[src/rtl/toggle_event_rx.sv]
// ---------------------------------------------------------------------------
// toggle_event_rx
//
// Receiving end of a two-phase toggle handshake. The incoming toggle line is
// synchronised into the clk domain. Every level change, rising or falling,
// becomes one queued event. Queued events are offered to a consumer through a
// valid/ready handshake. Each consumed event inverts ack_toggle so that the
// sender can see its event has been taken.
//
// Parameters
//   SYNC_STAGES : synchroniser depth on toggle_in (2..4)
//   CNT_W       : pending counter width; holds up to 2^CNT_W-1 events
//
// Ports
//   clk        : clock; all state updates on the rising edge
//   rst        : asynchronous active-low reset; release is sampled on clk
//   toggle_in  : two-phase event line; may be asynchronous to clk
//   evt_ready  : consumer accepts the offered event this cycle
//   ovf_clr    : synchronous clear of overflow
//   evt_valid  : at least one event is pending (decode of registered count)
//   pending    : number of events not yet consumed
//   ack_toggle : inverts once per consumed event
//   overflow   : sticky; an event arrived while the counter was full
// ---------------------------------------------------------------------------
module toggle_event_rx #(
  parameter int SYNC_STAGES = 2,
  parameter int CNT_W       = 3
) (
  input  logic             clk,
  input  logic             rst,
  input  logic             toggle_in,
  input  logic             evt_ready,
  input  logic             ovf_clr,
  output logic             evt_valid,
  output logic [CNT_W-1:0] pending,
  output logic             ack_toggle,
  output logic             overflow
);

  localparam logic [CNT_W-1:0] CNT_MAX = '1;

  logic [SYNC_STAGES-1:0] sync_reg;
  logic                   prev_reg;
  logic [CNT_W-1:0]       pending_reg;
  logic [CNT_W-1:0]       pending_next;
  logic                   ack_reg;
  logic                   overflow_reg;
  logic                   overflow_next;

  logic edge_det;
  logic accept;
  logic at_max;
  logic lost_event;

  // Synchroniser chain: sync_reg[0] samples the raw line, and
  // sync_reg[SYNC_STAGES-1] is the first stage that is safe to use.
  always_ff @(posedge clk or negedge rst) begin
    if (!rst) begin
      sync_reg <= '0;
      prev_reg <= 1'b0;
    end else begin
      sync_reg <= {sync_reg[SYNC_STAGES-2:0], toggle_in};
      prev_reg <= sync_reg[SYNC_STAGES-1];
    end
  end

  assign edge_det = sync_reg[SYNC_STAGES-1] ^ prev_reg;

  // evt_valid comes only from the registered count. This keeps evt_ready out
  // of any combinational path to evt_valid.
  assign evt_valid  = (pending_reg != '0);
  assign accept     = evt_valid & evt_ready;
  assign at_max     = (pending_reg == CNT_MAX);
  // An event with no accept that finds the counter full is dropped.
  assign lost_event = edge_det & ~accept & at_max;

  always_comb begin
    pending_next = pending_reg;
    if (edge_det && !accept) begin
      if (!at_max) begin
        pending_next = pending_reg + 1'b1;
      end
    end else if (!edge_det && accept) begin
      pending_next = pending_reg - 1'b1;
    end
  end

  // A new overflow in the same cycle as ovf_clr leaves the flag set.
  always_comb begin
    overflow_next = overflow_reg;
    if (lost_event) begin
      overflow_next = 1'b1;
    end else if (ovf_clr) begin
      overflow_next = 1'b0;
    end
  end

  always_ff @(posedge clk or negedge rst) begin
    if (!rst) begin
      pending_reg  <= '0;
      ack_reg      <= 1'b0;
      overflow_reg <= 1'b0;
    end else begin
      pending_reg  <= pending_next;
      overflow_reg <= overflow_next;
      if (accept) begin
        ack_reg <= ~ack_reg;
      end
    end
  end

  assign pending    = pending_reg;
  assign ack_toggle = ack_reg;
  assign overflow   = overflow_reg;

endmodule

[config.mk]
export PLATFORM = asap7
export DESIGN_NAME = toggle_event_rx
export DESIGN_NICKNAME = d
export VERILOG_FILES = /design/src/rtl/toggle_event_rx.sv
export SDC_FILE = /design/constraint.sdc
export NUM_CORES = 1
export LEC_CHECK = 0
export BUFFER_PORTS_ARGS = -buffer_cell BUFx3_ASAP7_75t_R
export CORE_AREA = 1 1 5.1 5.3
export CORNER = BC
export CTS_CLUSTER_SIZE = 12
export DETAILED_ROUTE_END_ITERATION = 8
export DIE_AREA = 0 0 6.1 6.3
export MAX_ROUTING_LAYER = M5
export PLACE_DENSITY_LB_ADDON = 0.08
export SLEW_MARGIN = 40
export SYNTH_ARGS = -nofsm -noshare
export SYNTH_HDL_FRONTEND = slang
export SYNTH_SLANG_ARGS = --single-unit
[constraint.sdc]
# times in ps, capacitances in fF
create_clock -name clk -period 280 [get_ports clk]
set_input_delay 56 -clock clk [delete_from_list [all_inputs] [get_ports clk]]
set_output_delay 56 -clock clk [all_outputs]
set_load 2 [all_outputs]
==> impl_metrics.tcl, run 1 <==
set metrics [dict create \
    synth-warning-count 1 \
    die_h_um 6.30 \
    drive_gt1_frac 0.418 \
    overflow 0 \
    synth.distinct_cells 26 \
    antenna_cells 0 \
    core_area_um2 16.4 \
    pwr-share-clk 0.111 \
    cts_made_buffers 3 \
    synthArstFlopShare 1.00 \
    netlist_top_cells_count "DFFASRHQNx1 (8), INVx1 (7), AND2x2 (3)" \
    synth_area_leaders "DFFASRHQNx1 (44%), XNOR2x1 (5.1%), XNOR2x2 (4.6%)" \
    swShare 0.396 \
    worstMarginPinSlew_ps 45.1 \
    p_comb_frac 0.558 \
    status "finished clean" \
    start_util 0.421 \
    synth_top_area_frac 0.439 \
    cts_hold_buf 0 \
    drtPass1Iterations 2 \
    grt_pass1_vias 447 \
    grt_max_degree 9 \
    syn_area_um2 6.91 \
    cts_resized 0 \
    drc 0 \
    rsz0062_at_grt "false" \
    min_path_type "in -> async" \
    die_w_um 6.10 \
    fp-row-count 15 \
    drt-initial-drc-count 15 \
    ys_seq_elements 8 \
    gp_congestion 0.510 \
    cts_htree_levels 1 \
    setup_violations 0 \
    cp-end-kind "flop" \
    post-route-min-period_ps 222 \
    clk_pin_slew_ps 10 \
    arrival_ps 235 \
    num_vias 438 \
    finalMaxSlewViolations 0 \
    cts_setup_buffers 0 \
    clkSinkCount 8 \
    grt_pass1_wl_um 184 \
    cts_tree "built" \
    p_int_mw 0.148 \
    die-area_um2 38.4 \
    cts.root.buffer_cell "BUFx2" \
    ir_worst_vdd_v 0.00478 \
    synthCells 47 \
    leakage_nw 4.80 \
    synth_area_leader_cell "DFFASRHQNx1" \
    ios 11 \
    p_switching_mw 0.0970 \
    cp.required_ps 293 \
    hold_viol_final 0 \
    stdcell_count 97 \
    startpoint_type "flop" \
    yosysMostFrequentCell "DFFASRHQNx1" \
    ant_nets 0 \
    clock_path_buffers 2 \
    finClkSkew_ps 1.28 \
    max_freq_mhz 4490 \
    fin_setup_tns_ps 0 \
    worst-path-max-fanout 6 \
    grt_usage 0.0495 \
    powerDensity_mw_per_mm2 26700 \
    fillers 94 \
    syn_avg_cell_area_um2 0.147 \
    slew_headroom 0.859 \
    num-nets-final 75 \
    port_buffers 10 \
    wl_um 106 \
    finalCritPeriodShare 0.795 \
    largest_reg_flops 3 \
    place_inst 94 \
    post-dp-hpwl_um 89.6 \
    crit_type "reg -> reg" \
    area_growth_pct 32.9 \
    routed_via_density 4.52 \
    clock_latency_ps 27 \
    p_seq_frac 0.331 \
    yosysSeqAreaShare 0.439 \
    ys.flop_type "DFFASRHQNx1" \
    post_drt_wl_per_cell_um 1.09 \
    cap_violations 0 \
]
[through the flow]
step / util / area (µm²) / setup slack (ps) / power (mW) / hold WS (ps)
3_5_place_dp: 0.547 / 8.97 / 59.5 / 0.219 / 31.8
4_1_cts: 0.560 / 9.19 / 57.5 / 0.247 / 22.3
3_3_place_gp: 0.547 / 8.97 / 59.2 / 0.220 / 31.2
2_1_floorplan: - / 7.22 / 66.3 / 0.185 / 30.8
6_report: 0.560 / 9.19 / 57.5 / 0.245 / 22.7
5_1_grt: 0.560 / 9.19 / 50.6 / 0.255 / 21.5
[layout by cell type, fill, tap and decap left out]
cell type / count
AO21x2: 1
INVx2: 2
OA211x2: 1
OA21x2: 2
OR3x2: 1
BUFx2: 3
INVx4: 1
OR5x1: 1
AND3x4: 1
AOI21x1: 1
AND2x2: 3
DFFASRHQNx1: 8
XNOR2x1: 2
XNOR2x2: 2
NAND2x1: 1
XOR2x2: 1
OR3x1: 2
NOR2x1: 2
OR4x1: 1
TIEHIx1: 8
AO32x1: 1
INVx1: 7
AND5x1: 1
OAI21x1: 1
BUFx3: 10
AO21x1: 1
AND3x1: 1
FAx1: 1
[metal layers]
metal | wire length [µm] | vias up | global-route usage | share of wire
M7 | 0 | - | - | 0
M6 | 0 | 0 | - | 0
M5 | 1 | 0 | 0.0141 | 0.0094
M4 | 10 | 5 | 0.0229 | 0.094
M3 | 48 | 19 | 0.0667 | 0.45
M2 | 45 | 233 | 0.0856 | 0.42
M1 | - | 181 | - | -
[final cells by class]
class,count,area [µm²],share of cell area
Inverter,10,0.510,0.0556
Sequential cell,8,3.03,0.330
Clock buffer,3,0.219,0.0238
Multi-Input combinational cell,28,3.32,0.362
Tap cell,30,0.875,0.0952
Timing Repair Buffer,10,0.875,0.0952
Tie cell,8,0.350,0.0381
[worst max-delay path, stage by stage (launching register included)]
cell and delay, ps:
DFFASRHQNx1 58, AND3x4 29, INVx4 7, AO21x2 20, FAx1 19, INVx1 11
AND2x2 17, OR5x1 36, XNOR2x1 11
[power groups by stage]
stage	Clock, mW	Combinational [mW]	Sequential [mW]
finish	0.0272	0.137	0.0811
global route	0.0294	0.143	0.0824
CTS	0.0278	0.138	0.0812
detailed placement	0	0.137	0.0820
global placement	0	0.138	0.0818
floorplan	0	0.105	0.0800
[cells by family (layout without fill, tap and decap cells)]
kind of cell    after synthesis  after routing  share of synthesized area
buf+inv                      10             23                     0.0738
simple gates                 14             14                      0.207
compound gates                8              8                      0.124
fa+ha+maj                     1              1                     0.0295
xor+xnor                      5              5                      0.120
other cells                   1              8                    0.00633
flops                         8              8                      0.439
[path summary, 6_finish.rpt]
| kind | endpoint | depth (start not counted) | slack [ps] | startpoint |
|---|---|---|---|---|
| min in group clk | sync_reg[0]$_DFF_PN0_ | 1 | 27 | toggle_in |
| hold reg to reg | sync_reg[1]$_DFF_PN0_ | 1 | 31 | sync_reg[0]$_DFF_PN0_ |
| setup reg to reg | pending[2]$_DFFE_PN0P_ | 8 | 58 | pending[1]$_DFFE_PN0P_ |
| hold / removal | sync_reg[1]$_DFF_PN0_ | 1 | 23 | rst |
| max in group asynchronous | overflow$_DFFE_PN0P_ | 1 | 246 | rst |
| setup / recovery | pending[2]$_DFFE_PN0P_ | 8 | 58 | pending[1]$_DFFE_PN0P_ |
Note: power is estimated with default switching activity, not from simulation.
==> run 2, diff against run 1 <==
- clock period: 280 -> 180 ps (I/O delays scaled with it)
==> run 2 against run 1 <==
Against the previous run:
- the run now ends with negative setup slack unresolved
- critical endpoint unchanged
- fmax up 13%
- combinational power is 99% higher
- largest cell class unchanged
- clock-buffer cell count did not move
==> impl_metrics.tcl, run 2 (synthesized netlist as in run 1, its figures left out) <==
set metrics [dict create \
    grt_usage 0.0608 \
    core_area_um2 16.4 \
    place_inst 104 \
    powerDensity_mw_per_mm2 42300 \
    ant_nets 0 \
    p_seq_frac 0.258 \
    wl_um 127 \
    die-area_um2 38.4 \
    max_freq_mhz 5070 \
    cts.root.buffer_cell "BUFx2" \
    cp-end-kind "flop" \
    fillers 99 \
    cp.required_ps 195 \
    cap_violations 0 \
    drc 0 \
    leakage_nw 5.52 \
    post-dp-hpwl_um 113 \
    worst-path-max-fanout 3 \
    start_util 0.421 \
    layout_commonest_cell "BUFx3" \
    p_int_mw 0.263 \
    post-route-min-period_ps 197 \
    port_buffers 10 \
    worst-path-buf-inv 2 \
    overflow 0 \
    grt_max_degree 9 \
    area_growth_pct 45.6 \
    pwr-share-clk 0.103 \
    crit_family "simple AND/OR/NAND/NOR gates" \
    num-nets-final 85 \
    min_path_type "in -> async" \
    clock_latency_ps 27 \
    fin_setup_tns_ps -17.1 \
    antenna_cells 0 \
    max_stage_delay_ps 46 \
    startpoint "pending[2]$_DFFE_PN0P_" \
    swShare 0.382 \
    ir_worst_vdd_v 0.00924 \
    post_drt_wl_per_cell_um 1.19 \
    finalCritPeriodShare 1.09 \
    drt-initial-drc-count 8 \
    routed_via_density 4.88 \
    finClkSkew_ps 1.36 \
    hold_viol_final 0 \
    fp-row-count 15 \
    cts_made_buffers 3 \
    total_power_mw 0.425 \
    ios 11 \
    drtPass1Iterations 2 \
    p_comb_frac 0.639 \
    arrival_ps 212 \
    worstMarginPinSlew_ps 33.7 \
    startpoint_type "flop" \
    clk_pin_slew_ps 11 \
    die_h_um 6.30 \
    pre_cts_ws_ps -18.8 \
    slowest_stage "DFFASRHQNx1" \
    finalMaxSlewViolations 0 \
    hold_slack_ps 1.59 \
    crit_type "reg -> reg" \
    num_vias 522 \
    grt_pass1_wl_um 213 \
    cts_tree "built" \
    slew_headroom 0.895 \
    status "complete, but fails checks" \
    die_w_um 6.10 \
    stdcell_count 107 \
    p_switching_mw 0.163 \
    violations "negative setup slack" \
    path_cells "AND3x4 -> INVx4 -> AO21x2 -> FAx1 -> INVx1 -> AND2x2 -> OR5x1 -> XNOR2x1" \
    setup_violations 1 \
    largest_reg_flops 3 \
    gp_congestion 0.505 \
    clkSinkCount 8 \
    drive_gt1_frac 0.494 \
    clock_path_buffers 2 \
    layout_common_cells "BUFx3 (20), DFFASRHQNx1 (8), TIEHIx1 (8), INVx1 (7)" \
    fin_ws_ps -17.1 \
    cts_setup_buffers 0 \
    grt_pass1_vias 512 \
    rr_startpoint "pending[2]$_DFFE_PN0P_" \
    rsz0062_at_grt "true" \
    cts_htree_levels 1 \
]
run 2: changes by cell type in the layout (fill, tap and decap cells not counted), sizes merged:
| cell | previous run | this run |
|---|---|---|
| BUF | 13 | 23 |
run 2: final timing paths:
path | endpoint | slack (ps) | cells after the start
setup reg to reg | pending[2]$_DFFE_PN0P_ | -17 | 8
max in group asynchronous | ack_toggle$_DFFE_PN0P_ | 166 | 1
setup / recovery | pending[2]$_DFFE_PN0P_ | -17 | 8
min in group clk | sync_reg[0]$_DFF_PN0_ | 6 | 1
hold / removal | pending[1]$_DFFE_PN0P_ | 2 | 1
hold reg to reg | sync_reg[1]$_DFF_PN0_ | 31 | 1
run 2: power groups by stage:
stage	logic [mW]	registers, mW	clock network, mW
5_1_grt	0.282	0.111	0.0477
2_1_floorplan	0.163	0.124	0
6_report	0.272	0.110	0.0439
3_3_place_gp	0.272	0.111	0
4_1_cts	0.273	0.110	0.0448
3_5_place_dp	0.272	0.112	0
run 2: what timing repair did:
action | 4_1_cts | 5_1_grt
resized for setup | 0 | 0
hold endpoints to repair | 0 | 0
hold buffers | 0 | 0
pin swaps | 2 | 0
endpoints found under the setup margin | 1 | 1
run 2: metal layers:
metal,part of all wire,track usage,wire (µm),vias to the layer above
M4,0.10,0.0264,13,9
M6,0,-,0,0
M3,0.49,0.0846,62,34
M7,0,-,0,-
M5,0.024,0.0207,3,0
M2,0.38,0.100,48,277
M1,-,-,-,202
run 2: stage by stage:
step | utilization | instance area [µm²]
CTS | 0.613 | 10.1
floorplan | - | 7.22
global placement | 0.600 | 9.84
global route | 0.613 | 10.1
finish | 0.613 | 10.1
detailed placement | 0.600 | 9.84
run 2: area by class of cell:
type	instances	area [µm²]	area share
flip-flops and latches	8	3.03	0.301
well taps	30	0.875	0.0870
repair buffers	20	1.75	0.174
inverters	10	0.510	0.0507
tie cells	8	0.350	0.0348
multi-input cells	28	3.32	0.330
clock buffers	3	0.219	0.0217
==> run 3, diff against run 2 <==
- CELL_PAD_IN_SITES_DETAIL_PLACEMENT: not set -> 0
- CELL_PAD_IN_SITES_GLOBAL_PLACEMENT: not set -> 1
- CORE_AREA: 1 1 5.1 5.3 -> 1 1 5.5 5.7
- DIE_AREA: 0 0 6.1 6.3 -> 0 0 6.5 6.7
==> run 3 against run 2 <==
Against the previous run:
- the run still ends with negative setup slack unresolved
- largest cell class unchanged
- sequential share of layout area down 0.60 points
- register-to-register slack worse by 2 ps
- global-route usage down 0.99 points
- worst hold slack better by 0.65 ps
- total power up 0.50%
==> impl_metrics.tcl, run 3 (synthesized netlist as in run 1, its figures left out) <==
set metrics [dict create \
    drc 0 \
    antenna_cells 0 \
    fin_ws_ps -19.4 \
    cts_resized 0 \
    overflow 0 \
    finalMaxSlewViolations 0 \
    clock_latency_ps 27 \
    core_area_um2 20.3 \
    hold_viol_final 0 \
    grt_pass1_vias 483 \
    rsz0062_at_grt "true" \
    stdcell_count 112 \
    layout_common_cells "BUFx3 (21), DFFASRHQNx1 (8), TIEHIx1 (8), INVx1 (7)" \
    start_util 0.340 \
    drt-initial-drc-count 3 \
    drtPass1Iterations 2 \
    routed_via_density 4.81 \
    gp_congestion 0.512 \
    multiInputGateArea_um2 3.32 \
    status "complete, but fails checks" \
    num-nets-final 86 \
    cts_setup_buffers 0 \
    max_stage_delay_ps 44 \
    routed-wl-m3_um 61 \
    cp-end-kind "flop" \
    routedLengthm2_um 47 \
    slowest_stage "DFFASRHQNx1" \
    violations "negative setup slack" \
    post-dp-hpwl_um 107 \
    cap_violations 0 \
    crit_type "reg -> reg" \
    arrival_ps 214 \
    cts_tree "built" \
    area_growth_pct 48.5 \
    m4_length_um 10 \
    ir_worst_vdd_v 0.00975 \
    layout_commonest_cell "BUFx3" \
    ant_nets 0 \
    clock_path_buffers 2 \
    cts.root.buffer_cell "BUFx2" \
    place_inst 109 \
    min_path_type "in -> async" \
    finalCoreUtilization 0.505 \
    cts_hold_buf 0 \
    num_vias 539 \
    setup_violations 1 \
    hold_slack_ps 2.24 \
    die_w_um 6.50 \
    cts_made_buffers 3 \
    fin_setup_tns_ps -19.4 \
    grt_max_degree 9 \
    worst-path-max-fanout 2 \
    die_h_um 6.70 \
    post_drt_wl_per_cell_um 1.12 \
    grt_pass1_wl_um 206 \
    cp.required_ps 194 \
    fillers 130 \
    leakage_nw 5.61 \
    finalCritPeriodShare 1.11 \
    die-area_um2 43.6 \
    regArea_um2 3.03 \
    startpoint_type "flop" \
    ios 11 \
    max_freq_mhz 5020 \
    worstMarginPinSlew_ps 34.9 \
    clkSinkCount 8 \
    clk_pin_slew_ps 11 \
    cts_htree_levels 1 \
    slew_headroom 0.891 \
    fp-row-count 17 \
    powerDensity_mw_per_mm2 41600 \
    post-route-min-period_ps 199 \
    grt_usage 0.0510 \
    drive_gt1_frac 0.500 \
    largest_reg_flops 3 \
    port_buffers 10 \
    finClkSkew_ps 1.12 \
    wl_um 125 \
    path_cells "XNOR2x2 -> AO21x2 -> FAx1 -> INVx1 -> AND3x1 -> OR5x1 -> XNOR2x1" \
]
## run 3: cell types whose count changed in the layout (fill, tap and decap cells not counted)
cell	previous run	this run
BUFx3	20	21
## run 3: critical path: cells and delay by family (launching register included)
family | cells | cell delay (ps)
adders and majority gates | 1 | 21
xor gates and xnor gates | 2 | 39
buffers and inverters | 1 | 12
and+or+nand+nor | 2 | 48
DFF | 1 | 44
AOI/OAI and AO/OA | 1 | 21
## run 3: final timing paths
kind | from | to | slack (ps) | cells past startpoint
worst max-delay path | sync_reg[1]$_DFF_PN0_ | pending[2]$_DFFE_PN0P_ | -19 | 7
worst min-delay path | rst | pending[0]$_DFFE_PN0P_ | 2 | 1
worst max register to register | sync_reg[1]$_DFF_PN0_ | pending[2]$_DFFE_PN0P_ | -19 | 7
worst min register to register | sync_reg[0]$_DFF_PN0_ | sync_reg[1]$_DFF_PN0_ | 32 | 1
max in group asynchronous | rst | prev_reg$_DFF_PN0_ | 166 | 1
min in group clk | toggle_in | sync_reg[0]$_DFF_PN0_ | 6 | 1
## run 3: routing by layer
metal,share of wire,GRT usage,vias up
M1,-,-,203
M2,0.38,0.0837,290
M3,0.49,0.0738,35
M4,0.080,0.0253,11
M5,0.040,0.00923,0
M6,0,-,0
M7,0,-,-
## run 3: final cells by class
type | instances | share of cell area
tap | 34 | 0.0966
multi-input combinational | 28 | 0.324
sequential | 8 | 0.295
timing repair buffer | 21 | 0.179
clock buffer | 3 | 0.0213
inverter | 10 | 0.0497
tie | 8 | 0.0341
## run 3: report_power, final
group          switching, mW  internal [mW]  leakage (nW)
Clock                 0.0214         0.0223         0.130
Sequential            0.0154         0.0939         0.941
Combinational          0.125          0.150          4.54
## run 3: per-stage QoR
| stage | setup WS [ps] | total power [mW] | area [µm²] |
|---|---|---|---|
| 4_1_cts | -19.3 | 0.430 | 10.3 |
| 5_1_grt | -24.3 | 0.442 | 10.3 |
| 3_3_place_gp | -16.7 | 0.386 | 10.0 |
| 2_1_floorplan | -29.0 | 0.288 | 7.22 |
| 6_report | -19.4 | 0.427 | 10.3 |
| 3_5_place_dp | -18.5 | 0.386 | 10.0 |
